### config.mk
export PLATFORM = asap7
export DESIGN_NAME = reg_file_operand_stage
export DESIGN_NICKNAME = d
export VERILOG_FILES = /design/src/rtl/reg_file_operand_stage.sv
export SDC_FILE = /design/constraint.sdc
export NUM_CORES = 1
export LEC_CHECK = 0
export CAP_MARGIN = 0
export CORE_MARGIN = 1
export CORE_UTILIZATION = 58
export CORNER = BC
export DETAILED_ROUTE_END_ITERATION = 12
export DONT_BUFFER_PORTS = 1
export PLACE_DENSITY = 0.76
export SYNTH_ARGS = -nofsm -noshare
export SYNTH_HDL_FRONTEND = slang
export SYNTH_SLANG_ARGS = --single-unit
### constraint.sdc
# times in ps, capacitances in fF
create_clock -name Clk -period 250 [get_ports Clk]
set_input_delay 50 -clock Clk [delete_from_list [all_inputs] [get_ports Clk]]
set_output_delay 50 -clock Clk [all_outputs]
set_load 3 [all_outputs]
### src/rtl/reg_file_operand_stage.sv
// ============================================================================
// reg_file_operand_stage : LC-3 register file, ALU operand select, NZP and BEN
// Revision: 1.0
// ============================================================================
`default_nettype none

module reg_file_operand_stage #(
  parameter int WIDTH = 16,
  parameter int NREGS = 8
) (
  input  logic             Clk,
  input  logic             Reset,
  input  logic [15:0]      IR,
  input  logic [WIDTH-1:0] Bus,
  input  logic             LD_REG,
  input  logic             LD_CC,
  input  logic             LD_BEN,
  input  logic             DRMUX,
  input  logic             SR1MUX,
  input  logic             SR2MUX,
  output logic [WIDTH-1:0] A,
  output logic [WIDTH-1:0] B,
  output logic [WIDTH-1:0] SR1_Out,
  output logic [2:0]       NZP,
  output logic             BEN
);

  logic [WIDTH-1:0] regs [NREGS];
  logic [2:0]       dr;
  logic [2:0]       sr1;
  logic [2:0]       sr2;
  logic [NREGS-1:0] write_en;
  logic [2:0]       cc_next;
  logic [WIDTH-1:0] imm5_sext;
  logic             ben_next;
  logic [2:0]       nzp_q;
  logic             ben_q;

  assign dr        = DRMUX  ? 3'b111 : IR[11:9];
  assign sr1       = SR1MUX ? IR[8:6] : IR[11:9];
  assign sr2       = IR[2:0];
  assign imm5_sext = {{(WIDTH-5){IR[4]}}, IR[4:0]};

  // One-hot write decode: exactly one register captures Bus per LD_REG edge.
  always_comb begin
    write_en = '0;
    if (LD_REG) begin
      write_en[dr] = 1'b1;
    end
  end

  generate
    for (genvar i = 0; i < NREGS; i++) begin : g_regs
      always_ff @(posedge Clk) begin
        if (!Reset) begin
          regs[i] <= '0;
        end else if (write_en[i]) begin
          regs[i] <= Bus;
        end
      end
    end
  endgenerate

  always_comb begin
    cc_next = 3'b001;
    if (Bus[WIDTH-1]) begin
      cc_next = 3'b100;
    end else if (Bus == '0) begin
      cc_next = 3'b010;
    end
  end

  // BEN deliberately uses the pre-edge NZP, even when LD_CC fires on the same edge.
  assign ben_next = (IR[11] & nzp_q[2]) | (IR[10] & nzp_q[1]) | (IR[9] & nzp_q[0]);

  always_ff @(posedge Clk) begin
    if (!Reset) begin
      nzp_q <= 3'b010;
      ben_q <= 1'b0;
    end else begin
      if (LD_CC) begin
        nzp_q <= cc_next;
      end
      if (LD_BEN) begin
        ben_q <= ben_next;
      end
    end
  end

  assign A       = regs[sr1];
  assign SR1_Out = regs[sr1];
  assign B       = SR2MUX ? imm5_sext : regs[sr2];
  assign NZP     = nzp_q;
  assign BEN     = ben_q;

endmodule

`default_nettype wire

==> metrics.csv, run 1 <==
stage;metric;value;unit
routing;num_vias;9041;
routing;finalWirelength;2.93;mm
final_layout;multi_input_area;62.1;sq um
routing;ant_nets;0;
logic_synthesis;yosysUniqueCellTypes;28;
global_routing;grt_max_degree;134;
logic_synthesis;yosysTopAreaCellShare;0.334;
min_path;hp-start;Reset;
setup_path;rrSetupSlack;137;ps
cts;ctsHtreeMaxLevel;4;
placement;dp_hpwl;1.80;mm
timing;slew_violations;0;
logic_synthesis;ys.flop_type;DFFHQNx1;
timing;skew;0.114;ps
final_layout;area_growth;4.35;%
placement;gp_congestion;0.552;
setup_path;worst_setup_path_start_kind;input port;
routing;vias_per_cell;8.30;
final_layout;diodes;0;
setup_path;cpMaxStageDelayCell;OR4x1;
power;leakage;85.9;nW
timing;max_slew_margin;0.578;
final_layout;num-nets-final;1014;
setup_path;crit_chain;INVx6 > OAI21x1 > BUFx6f > BUFx3 > NAND2x1 > OA211x2 > OR4x1;
placement;dp_cells;1035;
timing;rsz0062_at_grt;no;
global_routing;grt.m4_usage;0.0437;
power;irDropWorstVdd;0.00647;V
timing;max_freq;4.04;GHz
final_layout;fillers;1079;
timing;worst_pin_slew;135;ps
power;p_int;1.54;mW
floorplanning;rows;51;
timing;setup_viol;0;
power;seq_power_share;0.408;
timing;fin_crit;248;ps
logic_synthesis;syn-cell-area;115;sq um
logic_synthesis;ys_top_cells_by_area;DFFHQNx1 (33%), AO21x1 (10%), AND3x1 (10%), OA211x2 (9.7%), NAND2x1 (7.6%);
global_routing;grt_pass1_vias;7883;
setup_path;cp-end-kind;output pin;
logic_synthesis;ys_warn_count;1;
setup_path;cp_max_fo;16;
cts;clock_latency;62;ps
power;cellPowerDensity;17200;mW/mm^2
logic_synthesis;ys_seq_area_frac;0.334;
power;p_switching;0.528;mW
final_layout;regArea;38.5;sq um
setup_path;cp.required;200;ps
cts;clock-sinks;132;
min_path;holdPathEnd;NZP[1]$_SDFFE_PN1P_;
power;switching_share;0.256;
status;status;complete, no violations;
setup_path;startpoint;IR[10];
routing;drcViolationCount;0;
setup_path;reg2reg_from;NZP[0]$_SDFFE_PN0P_;
logic_synthesis;syn_avg_cell_area;0.114;sq um
global_routing;m2_usage;0.301;
final_layout;stdcell_count;1089;
global_routing;grt_pass1_wl;4.33;mm
timing;min_period_over_period;0.990;
setup_path;r2r_end;BEN$_SDFFE_PN0P_;
min_path;hold_class;in2reg;
routing;firstDrtPassIters;4;
routing;wl_per_cell;2.69;microns
logic_synthesis;yosysTopAreaCell;DFFHQNx1;
setup_path;reg2reg_depth;3;
logic_synthesis;synth_cells;1014;
global_routing;grt-busiest-layer;M2;
global_routing;m3_usage;0.279;
setup_path;arrival;198;ps
setup_path;critPathKind;in2out;
floorplanning;fp.dieW;16.1;microns
cts;clkTransAtPathRegs;12;ps
routing;drt_iter0_drc;263;
final_layout;final_cell_area;120;sq um
floorplanning;coreArea;193;sq um
min_path;hold_depth;2;
floorplanning;dieHeight;16.1;microns
cts;clock-root-buffer;BUFx4;
floorplanning;dieArea;259;sq um
placement;place_area;113;sq um
logic_synthesis;synth_seq_cells;132;
power;pwr-share-clk;0.442;
job;maxCapViolCount;0;
setup_path;critPathMaxStageDelay;44;ps
floorplanning;io_pins;92;
setup_path;crit_buf_inv;3;
placement;portBuffers;0;
global_routing;track_usage;0.135;
power;p_comb_frac;0.150;
cts;clock_path_buffers;2;
timing;hold_viol;0;
floorplanning;initial_core_util;0.596;
cts;cts_tree;done;
final_layout;drive_above_1_share;0.266;
logic_synthesis;ys_async_sr_fraction;0;
setup_path;crit_family;simple AND/OR/NAND/NOR gates;
cts;numCtsBuffers;17;
global_routing;gr-total-overflow;0;
logic_synthesis;synth_fp_nets;1054;
-- final cells by class --
class / instances / share of cell area
Inverter: 143 / 0.0529
Clock inverter: 4 / 0.00267
Clock buffer: 28 / 0.0435
Sequential cell: 132 / 0.320
Multi-Input combinational cell: 630 / 0.517
Timing Repair Buffer: 50 / 0.0392
Tap cell: 102 / 0.0247
-- power groups by stage --
stage / clock, mW / sequential [mW] / combinational, mW
after global placement: 0 / 0.865 / 0.282
after CTS: 0.913 / 0.842 / 0.304
after floorplan: 0 / 0.864 / 0.326
after detailed placement: 0 / 0.866 / 0.284
after global routing: 0.938 / 0.842 / 0.321
final: 0.913 / 0.842 / 0.309
-- placed cells by master (no fill, tap or decap), types with 5 or more instances in the layout --
cell type  instances
AND2x2            40
AND3x1           135
AO21x1           136
AOI211x1          32
BUFx10            16
BUFx2             23
BUFx3             18
BUFx4f             5
BUFx6f            11
DFFHQNx1         132
INVx1            140
NAND2x1          100
NOR2x1             5
OA211x2           96
OA21x2            31
OR3x1             17
OR4x1             21
-- how the worst max path moves through the flow --
stage / to / depth (start not counted) / slack (ps)
after floorplan: SR1_Out[10] / 9 / -3
after global placement: A[0] / 6 / 5
after detailed placement: A[0] / 6 / 3
after CTS: A[0] / 6 / 2
after global routing: B[3] / 4 / 1
final: A[0] / 7 / 2
-- synth_stat cells (2+ instances only) --
cell / number
NOR2x1: 5
AOI211x1: 32
BUFx4f: 3
OAI21x1: 2
INVx1: 141
AND3x1: 135
AO222x2: 2
BUFx2: 89
OR2x2: 2
OR3x1: 18
AO21x1: 137
OA21x2: 31
OA211x2: 96
BUFx3: 16
OR4x1: 22
DFFHQNx1: 132
NAND2x1: 100
AND2x2: 41
-- state kept, by name, summed over array words and instances (netlist names) --
name	cells
BEN	1
regs	128
NZP	3
-- per-layer routing --
| layer | share of wire | wire length (microns) |
|---|---|---|
| M7 | 0 | 0 |
| M6 | 0 | 0 |
| M4 | 0.15 | 452 |
| M2 | 0.32 | 952 |
| M3 | 0.49 | 1450 |
| M5 | 0.026 | 75 |
-- metrics by stage --
| stage | utilization | worst slack, ps | power (mW) | TNS [ps] | hold slack [ps] |
|---|---|---|---|---|---|
| 2_1_floorplan | - | -3.29 | 1.19 | -43.3 | 47.5 |
| 3_3_place_gp | 0.584 | 4.67 | 1.15 | 0 | 48.8 |
| 3_5_place_dp | 0.584 | 2.76 | 1.15 | 0 | 49.7 |
| 4_1_cts | 0.620 | 2.21 | 2.06 | 0 | 0.283 |
| 5_1_grt | 0.622 | 1.08 | 2.10 | 0 | 1.11 |
| 6_report | 0.622 | 2.41 | 2.06 | 0 | 3.73 |
-- repair_timing --
action / 4_1_cts / 5_1_grt
hold endpoints to repair: 130 / 2
setup buffers: 0 / 1
gates resized for setup: 0 / 4
setup endpoints to repair: 0 / 38
hold buffers: 18 / 2
-- kinds of logic after synthesis --
logic type | count (synthesis) | share of synthesized area
DFF | 132 | 0.334
AOI/OAI and AO/OA | 303 | 0.286
and+or+nand+nor | 327 | 0.252
buffers and inverters | 252 | 0.127
(Power assumes the default switching activity.)
==> run 2: changes to the inputs <==
--- a/config.mk
+++ b/config.mk
@@ -9,6 +9,7 @@
 export CORE_MARGIN = 1
 export CORE_UTILIZATION = 58
 export CORNER = BC
+export CTS_CLUSTER_SIZE = 40
 export DETAILED_ROUTE_END_ITERATION = 12
 export DONT_BUFFER_PORTS = 1
 export PLACE_DENSITY = 0.76
==> constraint.sdc (replaced) <==
# times in ps, capacitances in fF
create_clock -name Clk -period 250 [get_ports Clk]
set_input_delay 12.5 -clock Clk [delete_from_list [all_inputs] [get_ports Clk]]
set_output_delay 12.5 -clock Clk [all_outputs]
set_load 3 [all_outputs]
==> run 2 against run 1 <==
- register-to-register slack worse by 45 ps
- cell count up 5.7%
- critical path depth down 3
- critical endpoint is now B[3]
- largest cell class unchanged
- largest power group unchanged
==> metrics.csv, run 2 (synthesized netlist as in run 1, its figures left out) <==
stage;metric;value;unit
setup_path;cp_max_fo;3;
timing;min_period_over_period;0.854;
routing;drcViolationCount;0;
global_routing;gr-total-overflow;0;
power;total_power;2.15;mW
cts;ctsHoldBuffers;106;
placement;dp_hpwl;1.71;mm
final_layout;regArea;38.5;sq um
timing;rsz0062_at_grt;no;
setup_path;cp.required;238;ps
cts;cts_tree;done;
cts;numCtsBuffers;17;
timing;setup_viol;0;
power;irDropWorstVdd;0.00649;V
floorplanning;fp.dieW;16.1;microns
power;switching_share;0.273;
placement;place_area;110;sq um
floorplanning;dieHeight;16.1;microns
global_routing;grt_pass1_wl;4.51;mm
cts;clock-sinks;132;
timing;fin_crit;214;ps
power;p_int;1.56;mW
routing;drt_iter0_drc;319;
min_path;hold_class;in2reg;
final_layout;drive_above_1_share;0.306;
timing;worst_pin_slew;210;ps
setup_path;cp-end-kind;output pin;
routing;num_vias;9408;
timing;skew;0.261;ps
timing;slew_violations;0;
power;p_switching;0.587;mW
final_layout;diodes;0;
final_layout;fillers;1052;
floorplanning;dieArea;259;sq um
floorplanning;coreArea;193;sq um
min_path;hold_depth;3;
routing;ant_nets;0;
setup_path;reg2reg_depth;6;
job;maxCapViolCount;0;
final_layout;area_growth;8.00;%
floorplanning;rows;51;
floorplanning;initial_core_util;0.596;
timing;max_slew_margin;0.343;
floorplanning;io_pins;92;
setup_path;arrival;201;ps
final_layout;num-nets-final;1076;
power;p_comb_frac;0.158;
global_routing;grt_max_degree;133;
routing;finalWirelength;3.06;mm
global_routing;track_usage;0.141;
setup_path;critPathKind;reg2out;
status;status;complete, no violations;
cts;ctsHtreeMaxLevel;4;
cts;clock_path_buffers;2;
setup_path;worst_setup_path_start_kind;register;
timing;hold_viol;0;
timing;max_freq;4.68;GHz
routing;firstDrtPassIters;4;
final_layout;top_register;regs;
final_layout;layout_common_cells;INVx1 (141), AO21x1 (137), AND3x1 (135);
power;seq_power_share;0.391;
placement;gp_congestion;0.561;
cts;cts_setup_buffers;0;
power;leakage;87.5;nW
final_layout;final_cell_area;124;sq um
power;pwr-share-clk;0.450;
placement;portBuffers;0;
routing;vias_per_cell;8.17;
cts;clkTransAtPathRegs;12;ps
final_layout;layout_commonest_cell;INVx1;
cts;clock_latency;62;ps
cts;clock-root-buffer;BUFx4;
power;cellPowerDensity;17300;mW/mm^2
global_routing;grt_pass1_vias;8202;
routing;wl_per_cell;2.66;microns
final_layout;largest_register_ffs;128;
final_layout;multi_input_area;62.0;sq um
timing;fin_setup_tns;0;ps
[run 2: cell count changes in the layout (fill, tap and decap cells not counted), sizes merged]
cell	previous run	this run
INV	147	152
BUF	78	134
CKINVDC	0	1
[run 2: power by group through the flow]
stage,clock [mW],sequential [mW],combinational [mW]
global route,0.990,0.841,0.349
finish,0.967,0.841,0.340
CTS,0.965,0.841,0.334
detailed placement,0,0.865,0.273
global placement,0,0.865,0.271
floorplan,0,0.864,0.316
[run 2: cell type report]
type	instances	share of cell area
Inverter	143	0.0506
Multi-Input combinational cell	630	0.499
Timing Repair Buffer	112	0.0684
Sequential cell	132	0.309
Tap cell	102	0.0239
Clock inverter	10	0.00937
Clock buffer	22	0.0397
[run 2: metrics by stage]
stage	setup slack [ps]	util	std cells	hold WS (ps)
finish	36.5	0.644	1151	1.39
global route	33.3	0.644	1151	1.22
global placement	51.3	0.571	1012	16.7
detailed placement	50.1	0.571	1012	16.9
CTS	40.8	0.643	1150	0.393
floorplan	64.3	-	1014	23.6
[run 2: worst paths after layout]
check                            from                        to  slack, ps
max          regs[7][3]$_SDFFCE_PN0P_                      B[3]         36
min                             Reset       NZP[1]$_SDFFE_PN1P_          1
max reg2reg       NZP[0]$_SDFFE_PN0P_          BEN$_SDFFE_PN0P_         92
min reg2reg  regs[5][4]$_SDFFCE_PN0P_  regs[5][4]$_SDFFCE_PN0P_         55
[run 2: per-layer routing]
layer / track usage / wire length, microns
M2: 0.315 / 1040
M3: 0.287 / 1510
M4: 0.0446 / 426
M5: 0.0361 / 86
M6: 0 / 0
M7: 0.00110 / 0
[run 2: worst max-delay path: stages, from the launching register on]
cell,delay (ps)
DFFHQNx1,46
NAND2x1,8
OA211x2,31
AO21x1,18
AO222x2,35
==> run 3: changes to the inputs <==
--- a/config.mk
+++ b/config.mk
@@ -6,13 +6,15 @@
 export NUM_CORES = 1
 export LEC_CHECK = 0
 export CAP_MARGIN = 0
+export CELL_PAD_IN_SITES_DETAIL_PLACEMENT = 0
+export CELL_PAD_IN_SITES_GLOBAL_PLACEMENT = 1
 export CORE_MARGIN = 1
-export CORE_UTILIZATION = 58
+export CORE_UTILIZATION = 49
 export CORNER = BC
 export CTS_CLUSTER_SIZE = 40
 export DETAILED_ROUTE_END_ITERATION = 12
 export DONT_BUFFER_PORTS = 1
-export PLACE_DENSITY = 0.76
+export PLACE_DENSITY_LB_ADDON = 0.1
 export SYNTH_ARGS = -nofsm -noshare
 export SYNTH_HDL_FRONTEND = slang
 export SYNTH_SLANG_ARGS = --single-unit
==> run 3 against run 2 <==
- the run now ends with negative setup slack unresolved
- utilization down 10 points
- power rose by 1.5%
- combinational power increased by 2%
- flip-flop and latch count unchanged
- die area is 16% higher
- sequential share of layout area fell by 0.25 points
- hold slack improved by 1.2 ps
- non-clock buffer count increased by 7
- clock-buffer cell count increased by 4
- clock skew rose by 1.9 ps
- fmax is 17% lower
- global-route usage shrank 0.73 points
- largest cell class unchanged
==> metrics.csv, run 3 (synthesized netlist as in run 1, its figures left out) <==
stage;metric;value;unit
status;status;complete, but fails checks;
status;violations;negative setup slack;
global_routing;grt_max_degree;133;
final_layout;num-nets-final;1083;
floorplanning;initial_core_util;0.499;
setup_path;cpMaxStageDelayCell;OA211x2;
routing;wl_m3;1.65;mm
floorplanning;dieArea;300;sq um
cts;cts_tree;done;
cts;clock-sinks;132;
setup_path;crit_family;buffers and inverters;
setup_path;critPathKind;in2out;
setup_path;arrival;244;ps
floorplanning;fp.dieW;17.3;microns
setup_path;crit_chain;BUFx2 > BUFx2 > INVx3 > OAI21x1 > BUFx6f > OA211x2 > OR4x1;
setup_path;cp.required;238;ps
placement;portBuffers;0;
timing;max_freq;3.90;GHz
timing;min_period_over_period;1.02;
routing;drt_iter0_drc;258;
setup_path;worst_setup_path_start_kind;input port;
placement;dp_hpwl;1.90;mm
routing;ant_nets;0;
final_layout;finalCoreUtilization;0.543;
placement;place_area;111;sq um
global_routing;grt_pass1_vias;8249;
cts;ctsHtreeMaxLevel;4;
cts;clock_latency;62;ps
routing;wl_per_cell;2.89;microns
cts;clock-root-buffer;BUFx4;
floorplanning;dieHeight;17.3;microns
global_routing;track_usage;0.134;
global_routing;grt_pass1_wl;4.86;mm
timing;worst_pin_slew;193;ps
cts;cts_setup_buffers;0;
final_layout;layout_common_cells;INVx1 (141), AO21x1 (137), AND3x1 (135);
min_path;hp-start;Bus[2];
setup_path;cpMostUsedCell;BUFx2;
final_layout;stdcell_count;1168;
cts;clkTransAtPathRegs;12;ps
timing;hold_viol;0;
routing;drcViolationCount;0;
routing;finalWirelength;3.37;mm
routing;wl_m4;413;microns
timing;fin_ws;-6.16;ps
placement;dp_cells;1028;
final_layout;top_register;regs;
final_layout;largest_register_ffs;128;
power;leakage;88.8;nW
setup_path;crit_buf_inv;4;
cts;numCtsBuffers;17;
timing;fin_crit;256;ps
routing;wl_m2;1.23;mm
floorplanning;io_pins;92;
setup_path;startpoint;IR[10];
timing;fin_hold_ws;2.59;ps
floorplanning;rows;56;
timing;slew_violations;0;
routing;firstDrtPassIters;4;
timing;rsz0062_at_grt;no;
cts;ctsHoldBuffers;107;
setup_path;critPathMaxStageDelay;52;ps
setup_path;cp-end-kind;output pin;
routing;num_vias;9512;
timing;fin_setup_tns;-22.3;ps
placement;gp_congestion;0.549;
cts;clock_path_buffers;2;
global_routing;gr-total-overflow;0;
routing;vias_per_cell;8.14;
power;cellPowerDensity;17400;mW/mm^2
min_path;hold_class;in2reg;
job;maxCapViolCount;0;
setup_path;reg2reg_from;NZP[0]$_SDFFE_PN0P_;
final_layout;final_cell_area;125;sq um
final_layout;diodes;0;
timing;skew;2.17;ps
timing;setup_viol;6;
setup_path;cp_max_fo;74;
floorplanning;coreArea;231;sq um
timing;max_slew_margin;0.396;
final_layout;area_growth;8.87;%
power;irDropWorstVdd;0.00607;V
final_layout;layout_commonest_cell;INVx1;
final_layout;drive_above_1_share;0.311;
==> run 3: cell count changes in the layout (fill, tap and decap cells not counted) <==
cell          delta
BUFx2            +2
BUFx4f           +2
INVx3            -1
BUFx12           +1
BUFx6f           +3
CKINVDCx5p33     -1
INVx5            -2
BUFx3            +3
==> run 3: routing by layer <==
layer,track usage,up-vias
M6,0,0
M7,0,-
M4,0.0505,114
M1,-,3500
M5,0.0220,2
M3,0.277,747
M2,0.300,5149
==> run 3: cell type report <==
| type | instances | area (sq um) |
|---|---|---|
| fill | 1246 | 106 |
| multi-input combinational | 630 | 62.0 |
| sequential | 132 | 38.5 |
| timing repair buffer | 119 | 9.29 |
| inverter | 143 | 6.30 |
| clock buffer | 26 | 5.48 |
| tap | 112 | 3.27 |
| clock inverter | 6 | 0.569 |
==> run 3: worst paths after layout <==
| kind | end | slack (ps) | cells past startpoint |
|---|---|---|---|
| worst min register to register | regs[5][11]$_SDFFCE_PN0P_ | 55 | 3 |
| worst max-delay path | A[8] | -6 | 7 |
| worst max register to register | BEN$_SDFFE_PN0P_ | 93 | 6 |
| worst min-delay path | regs[3][2]$_SDFFCE_PN0P_ | 3 | 4 |
==> run 3: metrics by stage <==
step / setup WS, ps / power, mW
2_1_floorplan: 64.3 / 1.18
3_3_place_gp: 48.3 / 1.14
3_5_place_dp: 48.0 / 1.15
4_1_cts: 33.1 / 2.18
5_1_grt: 1.39 / 2.22
6_report: -6.16 / 2.18
==> run 3: where the power goes <==
group	internal [mW]	switching [mW]
registers	0.825	0.0159
clock network	0.631	0.363
logic	0.147	0.199
==> run 3: worst min-delay path, cell delays in order <==
cell,delay (ps)
BUFx2,11
BUFx2,14
BUFx2,19
AO21x1,18
